$ cat src/rtl/id_pkg.sv
// Shared constants, read-A select encodings, FSM states and immediate-extension helpers for id_stage_param.
// No timing of its own; the helpers are purely combinational.
// No flow control.
package id_pkg;

    localparam int OPC_W = 4;
    localparam int XW    = 64;

    localparam logic [1:0] RA_RS1  = 2'b00;
    localparam logic [1:0] RA_RD   = 2'b01;
    localparam logic [1:0] RA_LINK = 2'b10;
    localparam logic [1:0] RA_ZERO = 2'b11;

    typedef enum logic [1:0] {
        S_IDLE   = 2'b00,
        S_DECODE = 2'b01,
        S_HOLD   = 2'b10
    } state_t;

    // Extend the low 'width' bits of value to XW bits; callers slice the width they need.
    function automatic logic [XW-1:0] sext(input logic [XW-1:0] value, input int width);
        logic [XW-1:0] r;
        for (int i = 0; i < XW; i++) begin
            r[i] = (i < width) ? value[i] : value[width-1];
        end
        return r;
    endfunction

    function automatic logic [XW-1:0] zext(input logic [XW-1:0] value, input int width);
        logic [XW-1:0] r;
        for (int i = 0; i < XW; i++) begin
            r[i] = (i < width) ? value[i] : 1'b0;
        end
        return r;
    endfunction

endpackage

$ cat src/rtl/id_regfile.sv
// NREG x DW register file: two async read ports, one sync write port, R0 hardwired to zero.
// Read is combinational; a write lands on the clock edge. Optional macro ID_RF_BYPASS_EN forwards wr_data to matching reads.
// No flow control; writes are accepted every cycle.
module id_regfile #(
    parameter int DW   = 16,
    parameter int NREG = 8,
    parameter int RW   = $clog2(NREG)
) (
    input  logic          clk,
    input  logic          rst_n,
    input  logic          wr_en,
    input  logic [RW-1:0] wr_addr,
    input  logic [DW-1:0] wr_data,
    input  logic [RW-1:0] rd_addr_a,
    input  logic [RW-1:0] rd_addr_b,
    output logic [DW-1:0] rd_data_a,
    output logic [DW-1:0] rd_data_b
);

    logic [DW-1:0] regs [NREG];
    logic          wr_live;

    assign wr_live = wr_en && (wr_addr != '0);

    always_ff @(posedge clk or negedge rst_n) begin
        if (!rst_n) begin
            for (int i = 0; i < NREG; i++) begin
                regs[i] <= '0;
            end
        end else if (wr_live) begin
            regs[wr_addr] <= wr_data;
        end
    end

    always_comb begin
        rd_data_a = regs[rd_addr_a];
        rd_data_b = regs[rd_addr_b];
`ifdef ID_RF_BYPASS_EN
        // wr_live already excludes R0, so R0 is never forwarded
        if (wr_live && (wr_addr == rd_addr_a)) rd_data_a = wr_data;
        if (wr_live && (wr_addr == rd_addr_b)) rd_data_b = wr_data;
`endif
    end

endmodule

$ cat src/rtl/id_stage_param.sv
// Parametrised instruction-decode stage: field extraction, register read, immediate extension, branch/jump targets.
// Latency: capture in IDLE, register bundle in DECODE, id_valid in HOLD; min issue interval 3 cycles. Macro ID_RF_BYPASS_EN enables write forwarding.
// Backpressure: bundle held stable in HOLD until ex_ready; enable_id while busy is dropped and flagged on drop_err.
module id_stage_param
    import id_pkg::*;
#(
    parameter int DW       = 16,
    parameter int NREG     = 8,
    parameter int RW       = $clog2(NREG),
    parameter int IMM_W    = 5,
    parameter int LINK_REG = NREG - 1
) (
    input  logic             clk,
    input  logic             rst_n,
    input  logic             enable_id,
    input  logic [DW-1:0]    instruction,
    input  logic [DW-1:0]    nextPC,
    input  logic [1:0]       RAsrc,
    input  logic             RBsrc,
    input  logic             regDst,
    input  logic             ExtOp,
    input  logic             wr_en,
    input  logic [RW-1:0]    wr_addr,
    input  logic [DW-1:0]    wr_data,
    input  logic             ex_ready,
    output logic             id_valid,
    output logic [OPC_W-1:0] opcode,
    output logic             mode,
    output logic [DW-1:0]    BusA,
    output logic [DW-1:0]    BusB,
    output logic [DW-1:0]    Imm,
    output logic [DW-1:0]    BTarget,
    output logic [DW-1:0]    jumpTarget,
    output logic [RW-1:0]    dst_addr,
    output logic             busy,
    output logic             drop_err
);

    localparam logic [RW-1:0] LINK_IDX = RW'(LINK_REG);

    state_t        state_q, state_d;
    logic          load, decode;
    logic [DW-1:0] instr_q, npc_q;
    logic [RW-1:0] rd_f, rs1_f, rs2_f, ra_addr, rb_addr;
    logic [DW-1:0] ra_data, rb_data;
    logic [XW-1:0] imm_raw, joff_raw, imm_s, imm_z, joff_s;
    logic [DW-1:0] imm_ext, btgt, jtgt;

    always_ff @(posedge clk or negedge rst_n) begin
        if (!rst_n) state_q <= S_IDLE;
        else        state_q <= state_d;
    end

    always_comb begin
        state_d = state_q;
        load    = 1'b0;
        decode  = 1'b0;
        case (state_q)
            S_IDLE: begin
                if (enable_id) begin
                    load    = 1'b1;
                    state_d = S_DECODE;
                end
            end
            S_DECODE: begin
                decode  = 1'b1;
                state_d = S_HOLD;
            end
            S_HOLD: begin
                if (ex_ready) state_d = S_IDLE;
            end
            default: state_d = S_IDLE;
        endcase
    end

    assign id_valid = (state_q == S_HOLD);
    assign busy     = (state_q != S_IDLE);

    always_ff @(posedge clk or negedge rst_n) begin
        if (!rst_n)                              drop_err <= 1'b0;
        else if (enable_id && state_q != S_IDLE) drop_err <= 1'b1;
    end

    assign rd_f  = instr_q[DW-5 -: RW];
    assign rs1_f = instr_q[DW-5-RW -: RW];
    assign rs2_f = instr_q[DW-5-2*RW -: RW];

    always_comb begin
        case (RAsrc)
            RA_RS1:  ra_addr = rs1_f;
            RA_RD:   ra_addr = rd_f;
            RA_LINK: ra_addr = LINK_IDX;
            default: ra_addr = '0;
        endcase
        rb_addr = RBsrc ? rd_f : rs2_f;
    end

    id_regfile #(.DW(DW), .NREG(NREG), .RW(RW)) u_regfile (
        .clk       (clk),
        .rst_n     (rst_n),
        .wr_en     (wr_en),
        .wr_addr   (wr_addr),
        .wr_data   (wr_data),
        .rd_addr_a (ra_addr),
        .rd_addr_b (rb_addr),
        .rd_data_a (ra_data),
        .rd_data_b (rb_data)
    );

    // Branch offset is always signed; ExtOp only steers the Imm output.
    assign imm_raw  = XW'(instr_q[IMM_W-1:0]);
    assign joff_raw = XW'(instr_q[DW-5:0]);
    assign imm_s    = sext(imm_raw, IMM_W);
    assign imm_z    = zext(imm_raw, IMM_W);
    assign joff_s   = sext(joff_raw, DW - 4);
    assign imm_ext  = ExtOp ? imm_s[DW-1:0] : imm_z[DW-1:0];
    assign btgt     = npc_q + imm_s[DW-1:0];
    assign jtgt     = npc_q + joff_s[DW-1:0];

`ifdef ID_RF_BYPASS_EN
    logic [RW-1:0] src_a_q, src_b_q;
`endif

    always_ff @(posedge clk or negedge rst_n) begin
        if (!rst_n) begin
            instr_q    <= '0;
            npc_q      <= '0;
            opcode     <= '0;
            mode       <= 1'b0;
            BusA       <= '0;
            BusB       <= '0;
            Imm        <= '0;
            BTarget    <= '0;
            jumpTarget <= '0;
            dst_addr   <= '0;
`ifdef ID_RF_BYPASS_EN
            src_a_q    <= '0;
            src_b_q    <= '0;
`endif
        end else begin
            if (load) begin
                instr_q <= instruction;
                npc_q   <= nextPC;
            end
            if (decode) begin
                opcode     <= instr_q[DW-1 -: OPC_W];
                mode       <= instr_q[IMM_W];
                BusA       <= ra_data;
                BusB       <= rb_data;
                Imm        <= imm_ext;
                BTarget    <= btgt;
                jumpTarget <= jtgt;
                dst_addr   <= regDst ? LINK_IDX : rd_f;
`ifdef ID_RF_BYPASS_EN
                src_a_q    <= ra_addr;
                src_b_q    <= rb_addr;
`endif
            end
`ifdef ID_RF_BYPASS_EN
            // Keep the held operands coherent with later writes to their source registers.
            else if (state_q == S_HOLD && wr_en && wr_addr != '0) begin
                if (wr_addr == src_a_q) BusA <= wr_data;
                if (wr_addr == src_b_q) BusB <= wr_data;
            end
`endif
        end
    end

endmodule

$ cat config.mk
export PLATFORM = asap7
export DESIGN_NAME = id_stage_param
export DESIGN_NICKNAME = d
export VERILOG_FILES = /design/src/rtl/id_pkg.sv /design/src/rtl/id_regfile.sv /design/src/rtl/id_stage_param.sv
export SDC_FILE = /design/constraint.sdc
export NUM_CORES = 1
export LEC_CHECK = 0
export BUFFER_PORTS_ARGS = -buffer_cell BUFx2_ASAP7_75t_R
export CORE_MARGIN = 2.5
export CORE_UTILIZATION = 36
export CORNER = BC
export CTS_CLUSTER_DIAMETER = 25
export DETAILED_ROUTE_END_ITERATION = 10
export GPL_ROUTABILITY_DRIVEN = 0
export REMOVE_ABC_BUFFERS = 1
export SYNTH_ARGS = -nofsm -noshare
export SYNTH_HDL_FRONTEND = slang
export SYNTH_HIERARCHICAL = 1
export SYNTH_MINIMUM_KEEP_SIZE = 0
export SYNTH_SLANG_ARGS = --single-unit
$ cat constraint.sdc
# times in ps, capacitances in fF
create_clock -name clk -period 545 [get_ports clk]
set_input_delay 109 -clock clk [delete_from_list [all_inputs] [get_ports clk]]
set_output_delay 109 -clock clk [all_outputs]
set_load 1 [all_outputs]
=== Yosys cells after proc, flatten, opt, wreduce, memory -nomap -nowiden ===
Index checks and enable logic that the tools add are counted.

* Bits in registers: 251
* Input port bits: 61
* Logic and storage cells: 62
* Output and inout port bits: 91

* Multiplexer cells: 19
* Order comparisons: 4
* Bitwise operators: 3
* Equal/unequal tests: 6
* Add/sub/neg operators: 2
* Reduce and logical (&&, ||, !) cells: 8

{| class="wikitable"
|+ Operators with widths
! cell !! number
|-
| 128-bit bitwise mux || 1
|-
| 16-bit binary-select mux with 3-bit select || 2
|-
| 16-bit two-way mux || 6
|-
| 16-bit demux with 3-bit select || 1
|-
| 16-bit adder || 2
|-
| 4-bit greater-or-equal comparator (second input constant) || 3
|-
| 3-bit inverter with 4-bit output || 3
|-
| 3-bit case mux with 3 select lines || 1
|-
| 3-bit two-way mux || 2
|-
| 2-bit case mux with 3 select lines || 1
|-
| 2-bit by 1-bit == test with 1-bit output (second input constant) || 2
|-
| 2-bit == test (second input constant) || 2
|-
| 2-bit zero test || 2
|-
| 4-bit by 1-bit < comparator with 1-bit output (second input constant) || 1
|-
| 2-bit two-way mux || 2
|-
| 2-bit != test (second input constant) || 2
|-
| 1-bit logical AND || 3
|-
| 1-bit two-way mux || 3
|-
| 3-bit nonzero test || 1
|-
| 2-bit AND reduction || 1
|-
| 2-bit nonzero test || 1
|}

=== Depth between registers and ports, before layout ===
Gate-level depths: netlist of the first run.

* Word-level depth: 6
* Mapped depth: 10
* Depth with buffers taken out: 8

=== Cells and area by module ===
The synthesis of the first run kept the hierarchy.

{| class="wikitable"
|+ By module, submodules not included
! module !! instances !! area an instance (µm²) !! seq. area each (µm²) !! cells each
|-
| id_regfile || 1 || 108.227 || 42.457 || 788
|-
| id_stage_param || 1 || 94.653 || 40.941 || 687
|}

=== Worst setup path before layout of the first run ===
No wires, ideal clock.

* Kind: in2reg
* From: input RAsrc[1]
* To: register BusA[14]
* Setup time: 14.8 ps
* Stages on the path: 10
* Data arrival time: 272.8 ps
* Path slack: 257.5 ps
* Buffers on the path: 2
* Cell sequence: INVx1 > NAND2x1 > OAI21x1 > BUFx3 > BUFx3 > NAND2x1 > OA21x2 > OA222x2 > AND3x1 > AO21x1

* Word-level cells in the longest chain between the ends: 6

{| class="wikitable"
|+ RTL lines
! element !! RTL line !! RTL
|-
| start: declaration || id_stage_param.sv:18 || <nowiki>input logic [1:0] RAsrc,</nowiki>
|-
| 2-bit == test (tied with other cells) || id_stage_param.sv:89 || <nowiki>case (RAsrc)</nowiki>
|-
| 3-bit case mux with 3 select lines * || id_stage_param.sv:89 ||
|-
| via ra_addr[0] || id_stage_param.sv:44 || <nowiki>logic [RW-1:0] rd_f, rs1_f, rs2_f, ra_addr, rb_addr;</nowiki>
|-
| 3-bit inverter with 4-bit output (implied by the code) * || id_regfile.sv:36 || <nowiki>rd_data_a = regs[rd_addr_a];</nowiki>
|-
| 16-bit binary-select mux with 3-bit select * || id_regfile.sv:36 ||
|-
| 16-bit two-way mux (implied by the code) * (2 in a row) || id_regfile.sv:36 ||
|-
| via ra_data[14] || id_stage_param.sv:45 || <nowiki>logic [DW-1:0] ra_data, rb_data;</nowiki>
|-
| end signal: assignment || id_stage_param.sv:148 || <nowiki>BusA <= ra_data;</nowiki>
|-
| end: declaration || id_stage_param.sv:29 || <nowiki>output logic [DW-1:0] BusA,</nowiki>
|}

The timed path passes the listed nets; every way through them passes the cells marked *. The select of a mux whose other input is x is not followed.
A chain may end at the register's enable or synchronous reset.

=== Final worst setup path of the first run ===
* From: register instr_q[4]
* To: register BusB[0]

* Word-level cells in the longest chain between the ends: 5

{| class="wikitable"
|+ RTL lines
! element !! RTL line !! RTL
|-
| start: declaration || id_stage_param.sv:43 || <nowiki>logic [DW-1:0] instr_q, npc_q;</nowiki>
|-
| start signal: assignment || id_stage_param.sv:142 || <nowiki>instr_q <= instruction;</nowiki>
|-
| 3-bit two-way mux || id_stage_param.sv:95 || <nowiki>rb_addr = RBsrc ? rd_f : rs2_f;</nowiki>
|-
| via rb_addr[1] || id_stage_param.sv:44 ||
|-
| 3-bit inverter with 4-bit output (implied by the code) || id_regfile.sv:37 || <nowiki>rd_data_b = regs[rd_addr_b];</nowiki>
|-
| 16-bit binary-select mux with 3-bit select || id_regfile.sv:37 ||
|-
| 16-bit two-way mux (implied by the code) (2 in a row) || id_regfile.sv:37 ||
|-
| via rb_data[0] || id_stage_param.sv:45 ||
|-
| end signal: assignment || id_stage_param.sv:149 || <nowiki>BusB <= rb_data;</nowiki>
|-
| end: declaration || id_stage_param.sv:30 || <nowiki>output logic [DW-1:0] BusB,</nowiki>
|}

The timed path passes the listed nets, and every way through them passes these cells. The select of a mux whose other input is x is not followed.

==> impl_metrics.env, run 1 <==
export IMPL_most_common_layout_cells="DFFASRHQNx1 (220), TIEHIx1 (220), AO21x1 (196), INVx1 (185), BUFx2 (152)"
export IMPL_hold_path_class="flip-flop to flip-flop"
export IMPL_postSynthAreaPerCell_um2=0.1375
export IMPL_core_region_area_um2=555.6
export IMPL_timing_critical_path_arrival_ps=417
export IMPL_max_stage_delay_ps=60
export IMPL_synthesis_instances=1475
export IMPL_worst_ir_drop_on_vdd_mv=3.617
export IMPL_synth_seq_area_share_pct=41.11
export IMPL_cp_data_required_time_ps=592
export IMPL_crit_chain="BUFx3 -> INVx1 -> OA21x2 -> INVx4 -> NAND2x2 -> OA222x2 -> AND3x1 -> AO21x1"
export IMPL_final_period_utilization_pct=67.84
export IMPL_setup_fix_buffers_added_after_clock_tree_synthesis=0
export IMPL_cts_resized=0
export IMPL_cts_reportedPaths_clkPinSlew_ps=13
export IMPL_initial_utilization_pct=36.52
export IMPL_first_pass_grt_wire_length_mm=7.960
export IMPL_flow_area_growth_from_synthesis_pct=10.53
export IMPL_grt_total_usage_pct=7.602
export IMPL_drive_gt1_share_pct=30.09
export IMPL_vertical_extent_of_the_die_um=28.74
export IMPL_detailedPlacementHpwl_mm=3.516
export IMPL_grt_max_degree=113
export IMPL_leakagePower_uw=0.1063
export IMPL_die_area_um2=825.9
export IMPL_hold_path_end="dst_addr[0]"
export IMPL_clock_sinks=220
export IMPL_critical_path_top_delay_family="buffers and inverters"
export IMPL_rows=87
export IMPL_power_share_switching_pct=39.03
export IMPL_worstReg2RegStart="instr_q[4]"
export IMPL_finalSetupViolCount=0
export IMPL_drt_total_wl_mm=5.448
export IMPL_share_clk_of_total_power_pct=14.3
export IMPL_die_width_um=28.74
export IMPL_destination_of_the_worst_register_to_register_timing_path="BusB[0]"
export IMPL_setup_worst_path_end_class="flip-flop"
export IMPL_grt_setup_unrepaired="no"
export IMPL_async_flop_share_pct=100.0
export IMPL_drc=0
export IMPL_worst_clock_skew_ps=4.905
export IMPL_crit_slowest_cell="INVx1"
export IMPL_period_needed_ps=369.8
export IMPL_cts_tree="built"
export IMPL_root_buffer="BUFx8"
export IMPL_power_switching_uw=1365
export IMPL_worst_skew_pair_late_latency_ps=64
export IMPL_first_global_vias=13220
export IMPL_utilization_pct=40.36
export IMPL_first_iter_violations=427
export IMPL_final_max_slew_viol_count=0
export IMPL_synth_warnings=33
export IMPL_power_frac_comb_pct=55.6
export IMPL_bufs_on_longest_clock_path=3
export IMPL_hp_start="dst_addr[0]"
export IMPL_pre_cts_slack_ps=162.8
export IMPL_pin_count=152
export IMPL_criticalPathCategory="flip-flop to flip-flop"
export IMPL_rr_worst_depth=8
export IMPL_netlist_area_before_placement_um2=202.9
export IMPL_synth_distinct_cells=50
export IMPL_finalWorstSetupSlack_ps=175.2
export IMPL_cts_hold_fix_buffers=0
export IMPL_status="finished clean"
export IMPL_worstMarginPinSlew_ps=230.9
export IMPL_drt_wirelength_per_cell_um=2.854
export IMPL_seq_power_share_pct=30.1
export IMPL_vias_per_cell=7.906
export IMPL_postSynthRegisterBits=220
export IMPL_port_buffer_count=151
export IMPL_setup_reg_to_reg_worst_slack_ps=175
export IMPL_power_density_cell_area_nw_per_um2=15600
export IMPL_cts_htree_levels=1
export IMPL_antennaDiodeCount=0
export IMPL_hold_viol_final=0
export IMPL_routed_via_count=15090
export IMPL_max_slew_margin_rel_pct=27.83
export IMPL_timing_critical_path_buf_inv=3
export IMPL_globalRoute_totalOverflow=0
export IMPL_power_internal_uw=2133
export IMPL_ys_flop_type="DFFASRHQNx1"
export IMPL_max_cap_violations=0
export IMPL_setup_tns_final_ps=0
export IMPL_nNetsFinal=1791
export IMPL_crit_path_start_kind="flip-flop"
export IMPL_critical_path_max_fanout=31
export IMPL_cts_buffers=15
export IMPL_max_freq_mhz=2705
export IMPL_whs_path_depth=1
export IMPL_drtPass1Iterations=4
export IMPL_ant_nets=0
-- worst register-to-register path: stages (launching register included) --
cell and delay (ps):
DFFASRHQNx1 39, BUFx3 35, INVx1 65, OA21x2 56, INVx4 37, NAND2x2 46
OA222x2 45, AND3x1 18, AO21x1 12
-- per-layer routing --
metal	part of all wire, %	routed length, µm	track usage [%]	vias to the layer above
M1	-	-	-	5384
M2	37	2013	17.10	8677
M3	49	2643	15.59	887
M4	10	567	2.385	145
M5	4.1	223	1.860	0
M6	0	0	0	0
M7	0	0	0	-
-- sequential cells by signal, summed over array words and instances (netlist names) --
signal,flops
state_q,2
BTarget,16
mode,1
npc_q,16
BusA,16
dst_addr,3
jumpTarget,11
instr_q,16
u_regfile/regs,112
drop_err,1
opcode,4
Imm,6
BusB,16
-- power by group through the flow --
stage | combinational [µW] | clock, µW | sequential (µW)
after floorplan | 1590 | 0 | 1060
after global placement | 1930 | 0 | 1060
after detailed placement | 1940 | 0 | 1060
after CTS | 1950 | 504 | 1050
after global routing | 2030 | 522 | 1070
final | 1950 | 500 | 1050
-- synth_stat cells (21+ instances only) --
cell | n | area, µm²
AND3x1 | 65 | 5.686
XNOR2x2 | 25 | 4.010
AND4x1 | 54 | 5.511
AO31x2 | 32 | 7.465
INVx1 | 185 | 8.092
AND5x1 | 35 | 4.082
AO21x1 | 196 | 17.15
BUFx2 | 112 | 8.165
DFFASRHQNx1 | 220 | 83.40
OA211x2 | 42 | 4.899
NAND2x1 | 124 | 10.85
OA21x2 | 111 | 11.33
OA222x2 | 33 | 5.774
BUFx3 | 27 | 2.362
NOR2x1 | 54 | 4.724
OR3x1 | 21 | 1.837
-- final cells by class --
cell class	count	area, µm²
Inverter	188	8.325
Tap cell	174	5.074
Clock buffer	20	5.103
Fill cell	2765	331.3
Clock inverter	3	0.4082
Timing Repair Buffer	164	12.47
Multi-Input combinational cell	920	99.84
Tie cell	220	9.623
Sequential cell	220	83.40
-- per-stage QoR --
stage | cells | hold WS (ps) | cell area [µm²] | power (µW)
final | 1909 | 40.49 | 224.2 | 3498
after global placement | 1886 | 39.43 | 218.7 | 2993
after CTS | 1909 | 41.00 | 224.2 | 3505
after global routing | 1909 | 42.12 | 224.2 | 3617
after floorplan | 1548 | 38.08 | 201.1 | 2651
after detailed placement | 1886 | 40.60 | 218.7 | 3007
-- cells by family (layout without fill, tap and decap cells) --
| group | Yosys count | in the layout | share of synthesized area [%] |
|---|---|---|---|
| and+or+nand+nor | 399 | 399 | 18.43 |
| DFF | 220 | 220 | 41.11 |
| AOI/OAI and AO/OA | 471 | 471 | 26.86 |
| buffers and inverters | 333 | 375 | 9.673 |
| other | 2 | 220 | 0.04312 |
| adders and majority gates | 8 | 8 | 0.5534 |
| xor gates and xnor gates | 42 | 42 | 3.335 |
-- worst max path at each step --
stage | startpoint | to | slack, ps | cells past startpoint
after global routing | instr_q[4] | BusB[13] | 166 | 8
after floorplan | RAsrc[1] | BusA[0] | 23 | 7
final | instr_q[4] | BusB[0] | 175 | 8
after global placement | RAsrc[1] | BusA[1] | 163 | 9
after CTS | instr_q[4] | BusB[5] | 184 | 8
after detailed placement | RAsrc[1] | BusA[6] | 163 | 9
Power figures use the tool's default switching activity.
==> run 2, diff against run 1 <==
- ABC_AREA: not set -> 1
- clock period: 545 -> 365 ps (I/O delays scaled with it)
==> run 2 against run 1 <==
Against the previous run:
- maximum frequency increased by 23%
- synthesized cell count increased by 18%
- flip-flop and latch count unchanged
- hold slack got worse by 23 ps
- global-route usage decreased by 0.79 points
- critical endpoint is now BusA[8]
- non-clock buffer count increased by 15
- routed wire length decreased by 5.4%
- area after synthesis increased by 9.8%
==> impl_metrics.env, run 2 <==
export IMPL_vertical_extent_of_the_die_um=29.87
export IMPL_setup_worst_path_end_class="flip-flop"
export IMPL_synth_distinct_cells=37
export IMPL_max_slew_margin_rel_pct=25.20
export IMPL_max_cap_violations=0
export IMPL_synth_area_leaders="DFFASRHQNx1 (37%), OAI21x1 (11%), NOR2x1 (11%)"
export IMPL_grt_max_degree=78
export IMPL_fill_cells=3072
export IMPL_vias_per_cell=6.795
export IMPL_finalSetupViolCount=0
export IMPL_cts_tree="built"
export IMPL_cts_htree_levels=1
export IMPL_max_ffs_per_register=112
export IMPL_place_area_um2=239.2
export IMPL_critical_path_max_fanout=48
export IMPL_antennaDiodeCount=0
export IMPL_die_area_um2=892.5
export IMPL_first_pass_grt_wire_length_mm=7.801
export IMPL_worstMarginPinSlew_ps=239.4
export IMPL_ant_nets=0
export IMPL_detail_route_wirelength_m2_mm=2.012
export IMPL_cts_resized=0
export IMPL_hold_viol_final=0
export IMPL_power_density_cell_area_nw_per_um2=23330
export IMPL_synthMostInstantiatedCell="NOR2x1"
export IMPL_grt_total_usage_pct=6.809
export IMPL_most_common_cell_after_layout_fill_and_taps_aside="NOR2x1"
export IMPL_dr_wl_m4_um=381
export IMPL_ys_flop_type="DFFASRHQNx1"
export IMPL_port_buffer_count=151
export IMPL_final_period_utilization_pct=82.12
export IMPL_synth_commonest_cells="NOR2x1 (271), DFFASRHQNx1 (220), INVx1 (220)"
export IMPL_cts_buffers=15
export IMPL_synth_top_area_share_pct=37.44
export IMPL_postSynthRegisterBits=220
export IMPL_fin_total_pwr_uw=5725
export IMPL_drive_gt1_share_pct=21.69
export IMPL_hold_slack_ps=17.78
export IMPL_finalWorstSetupSlack_ps=65.25
export IMPL_worst_skew_pair_late_latency_ps=66
export IMPL_detailedPlacementHpwl_mm=3.647
export IMPL_core_region_area_um2=609.0
export IMPL_final_cells=2211
export IMPL_synth_warnings=33
export IMPL_cts_reportedPaths_clkPinSlew_ps=14
export IMPL_most_common_layout_cells="NOR2x1 (270), DFFASRHQNx1 (220), TIEHIx1 (220), INVx1 (220), OAI21x1 (204)"
export IMPL_timing_critical_path_arrival_ps=348
export IMPL_rows=91
export IMPL_pin_count=152
export IMPL_root_buffer="BUFx8"
export IMPL_drt_wirelength_per_cell_um=2.331
export IMPL_synthesis_instances=1738
export IMPL_criticalPathCategory="flip-flop to flip-flop"
export IMPL_globalRoute_totalOverflow=0
export IMPL_grt_setup_unrepaired="no"
export IMPL_worst_clock_skew_ps=6.330
export IMPL_die_width_um=29.87
export IMPL_netlist_area_before_placement_um2=222.7
export IMPL_numPlacedInstances=2186
export IMPL_async_flop_share_pct=100.0
export IMPL_worst_ir_drop_on_vdd_mv=6.892
export IMPL_initial_utilization_pct=36.58
export IMPL_setup_fix_buffers_added_after_clock_tree_synthesis=0
export IMPL_routed_via_count=15020
export IMPL_clock_sinks=220
export IMPL_nNetsFinal=2083
export IMPL_final_max_slew_viol_count=0
export IMPL_max_flop_register="u_regfile/regs"
export IMPL_bufs_on_longest_clock_path=3
export IMPL_hold_path_class="input port to flip-flop"
export IMPL_yosys_area_top_type="DFFASRHQNx1"
export IMPL_wl_m3_mm=2.596
export IMPL_synth_seq_area_share_pct=37.44
export IMPL_leakagePower_uw=0.1198
export IMPL_drt_total_wl_mm=5.153
export IMPL_period_needed_ps=299.8
export IMPL_status="finished clean"
export IMPL_flow_area_growth_from_synthesis_pct=10.15
export IMPL_max_freq_mhz=3336
export IMPL_cts_hold_fix_buffers=0
export IMPL_pre_cts_slack_ps=82.62
export IMPL_postSynthAreaPerCell_um2=0.1282
export IMPL_first_global_vias=13490
export IMPL_drtPass1Iterations=4
export IMPL_first_iter_violations=263
export IMPL_cp_data_required_time_ps=413
export IMPL_fin_area_um2=245.4
export IMPL_highest_signal_layer="M5"
export IMPL_drc=0
export IMPL_crit_path_start_kind="flip-flop"
run 2: report_power, final:
part | leakage, µW | internal [µW] | switching [µW] | total, µW
sequential | 0.0250 | 1220 | 314 | 1530
clock | 0.00570 | 424 | 351 | 774
combinational | 0.0891 | 1490 | 1930 | 3420
total | 0.120 | 3130 | 2590 | 5720
run 2: area by class of cell:
cell class | instances | area [µm²] | share of cell area, %
clock buffers | 21 | 5.438 | 2.217
clock inverters | 4 | 0.6707 | 0.2734
inverters | 242 | 10.96 | 4.469
multi-input cells | 1143 | 115.6 | 47.11
flip-flops and latches | 220 | 83.40 | 33.99
well taps | 182 | 5.307 | 2.163
tie cells | 220 | 9.623 | 3.922
repair buffers | 179 | 14.36 | 5.853
run 2: worst max-delay path, cell delays in order, from the launching register on:
cell         delay [ps]
DFFASRHQNx1          65
OA21x2               27
AOI21x1              25
BUFx24               37
AND2x2               36
NOR2x1               10
OAI21x1               8
NAND2x1              10
AO21x1               14
run 2: layer usage:
metal	vias to the layer above	track usage (%)
M7	-	0
M6	0	0
M2	8503	15.56
M1	5727	-
M3	667	14.33
M4	127	1.542
M5	0	1.485
run 2: kinds of logic (layout without fill, tap and decap cells):
logic type               count (synthesis)  after routing  synth area share, %
flip-flops                             220            220                37.44
AO/OA/AOI/OAI                          501            501                23.67
AND/OR/NAND/NOR                        582            582                23.80
adder cells (fa/ha/maj)                  1              1              0.09164
buffers and inverters                  373            446                10.66
XOR/XNOR                                59             59                4.294
other                                    2            220              0.03927
run 2: through the flow:
stage | TNS, ps | utilization (%)
4_1_cts | 0 | 40.29
3_5_place_dp | 0 | 39.29
2_1_floorplan | -9460 | -
3_3_place_gp | 0 | 39.29
6_report | 0 | 40.29
5_1_grt | 0 | 40.29
run 2: path summary, 6_finish.rpt:
check	slack [ps]	to	depth (start not counted)	startpoint
worst max-delay path	65	BusA[8]	8	instr_q[10]
worst min-delay path	18	Imm[14]	2	ExtOp
worst max register to register	65	BusA[8]	8	instr_q[10]
worst min register to register	39	BTarget[7]	1	BTarget[7]
max in group asynchronous	208	u_regfile/regs[20]	2	rst_n
min in group asynchronous	22	Imm[14]	1	rst_n
==> run 3, diff against run 2 <==
- clock period: 365 -> 308 ps (I/O delays scaled with it)
==> run 3 against run 2 <==
Against the previous run:
- utilization up 0.15 points
- first-iteration DRC count up 17%
- cell count up 0.41%
- combinational power up 19%
- critical path depth down 5
- die area unchanged
- critical path type is now flip-flop to output pin
- highest routed layer unchanged
==> impl_metrics.env, run 3 (synthesis gave the netlist of run 2 again) <==
export IMPL_most_common_layout_cells="NOR2x1 (270), DFFASRHQNx1 (220), TIEHIx1 (220), INVx1 (220), OAI21x1 (204)"
export IMPL_initial_utilization_pct=36.58
export IMPL_cts_resized=0
export IMPL_pin_count=152
export IMPL_status="finished clean"
export IMPL_root_buffer="BUFx8"
export IMPL_final_period_utilization_pct=85.23
export IMPL_first_pass_grt_wire_length_mm=7.883
export IMPL_hold_viol_final=0
export IMPL_worstMarginPinSlew_ps=148.9
export IMPL_cts_hold_fix_buffers=0
export IMPL_max_flop_register="u_regfile/regs"
export IMPL_finalWorstSetupSlack_ps=45.50
export IMPL_cts_reportedPaths_clkPinSlew_ps=14
export IMPL_critical_path_max_fanout=15
export IMPL_leakagePower_uw=0.1208
export IMPL_ant_nets=0
export IMPL_antennaDiodeCount=0
export IMPL_detailedPlacementHpwl_mm=3.736
export IMPL_hold_path_class="input port to asynchronous set/reset pin"
export IMPL_flow_area_growth_from_synthesis_pct=10.56
export IMPL_criticalPathCategory="flip-flop to output pin"
export IMPL_vias_per_cell=6.789
export IMPL_power_density_cell_area_nw_per_um2=27520
export IMPL_setup_worst_path_end_class="output pin"
export IMPL_cts_tree="built"
export IMPL_timing_critical_path_arrival_ps=201
export IMPL_drtPass1Iterations=4
export IMPL_pre_cts_slack_ps=54.71
export IMPL_cts_buffers=15
export IMPL_most_common_cell_after_layout_fill_and_taps_aside="NOR2x1"
export IMPL_crit_path_start_kind="flip-flop"
export IMPL_globalRoute_totalOverflow=0
export IMPL_bufs_on_longest_clock_path=3
export IMPL_first_global_vias=13710
export IMPL_wl_m3_mm=2.540
export IMPL_max_freq_mhz=3809
export IMPL_port_buffer_count=151
export IMPL_routed_via_count=15070
export IMPL_max_ffs_per_register=112
export IMPL_grt_total_usage_pct=6.932
export IMPL_final_max_slew_viol_count=0
export IMPL_finalSetupViolCount=0
export IMPL_setup_fix_buffers_added_after_clock_tree_synthesis=0
export IMPL_cts_htree_levels=1
export IMPL_die_area_um2=892.5
export IMPL_drt_total_wl_mm=5.242
export IMPL_drc=0
export IMPL_core_region_area_um2=609.0
export IMPL_worst_skew_pair_late_latency_ps=68
export IMPL_drt_wirelength_per_cell_um=2.361
export IMPL_max_slew_margin_rel_pct=53.48
export IMPL_die_width_um=29.87
export IMPL_rows=91
export IMPL_first_iter_violations=307
export IMPL_utilization_pct=40.44
export IMPL_cp_data_required_time_ps=246
export IMPL_max_cap_violations=0
export IMPL_drive_gt1_share_pct=22.03
export IMPL_dr_wl_m4_um=399
export IMPL_grt_setup_unrepaired="no"
export IMPL_detail_route_wirelength_m2_mm=2.095
export IMPL_nNetsFinal=2091
export IMPL_period_needed_ps=262.5
export IMPL_clock_sinks=220
export IMPL_worst_ir_drop_on_vdd_mv=8.268
export IMPL_vertical_extent_of_the_die_um=29.87
export IMPL_worst_clock_skew_ps=6.681
export IMPL_grt_max_degree=67
==> run 3: cell count changes in the layout (fill, tap and decap cells not counted), sizes merged <==
cell / delta
INV: +1
BUF: +8
==> run 3: worst max-delay path, stage by stage, from the launching register on <==
cell and delay, ps:
DFFASRHQNx1 54, INVx1 46, NOR2x1 18, BUFx2 18
==> run 3: worst paths after layout <==
| path | from | to | slack [ps] | cells after the start |
|---|---|---|---|---|
| max reg2reg | instr_q[3] | BusB[4] | 51 | 8 |
| min reg2reg | BTarget[7] | BTarget[7] | 38 | 1 |
| max in group asynchronous | rst_n | u_regfile/regs[61] | 216 | 2 |
| min in group clk | instruction[12] | instr_q[12] | 8 | 2 |
| min | rst_n | BusA[0] | 7 | 1 |
| max | state_q[0] | id_valid | 45 | 3 |
==> run 3: per-stage QoR <==
step           power, µW  std cells  setup TNS (ps)  instance area, µm²  hold WS, ps
6_report            6776       2220               0               246.3        7.345
3_3_place_gp        5886       2194               0               240.2        38.36
4_1_cts             6827       2220               0               246.3        1.111
2_1_floorplan       5327       1825          -13563               219.5        36.97
3_5_place_dp        5908       2194               0               240.2        38.27
5_1_grt             7060       2220               0               246.3        1.314
==> run 3: cell type report <==
class	count	area [µm²]
fillers	3097	362.7
multi-input cells	1143	115.6
flip-flops and latches	220	83.40
repair buffers	187	15.29
inverters	242	10.96
tie cells	220	9.623
clock buffers	21	5.336
well taps	182	5.307
clock inverters	5	0.7436
==> run 3: layer usage <==
| metal | global-route usage (%) | share of wire, % |
|---|---|---|
| M2 | 16.04 | 40 |
| M3 | 14.20 | 48 |
| M4 | 1.641 | 7.6 |
| M5 | 1.746 | 3.9 |
| M6 | 0 | 0 |
| M7 | 0 | 0 |
==> run 3: report_power, final <==
part           total, µW  switching (µW)  internal, µW
Clock                914             419           495
Combinational       4070            2300          1770
Sequential          1800             357          1440
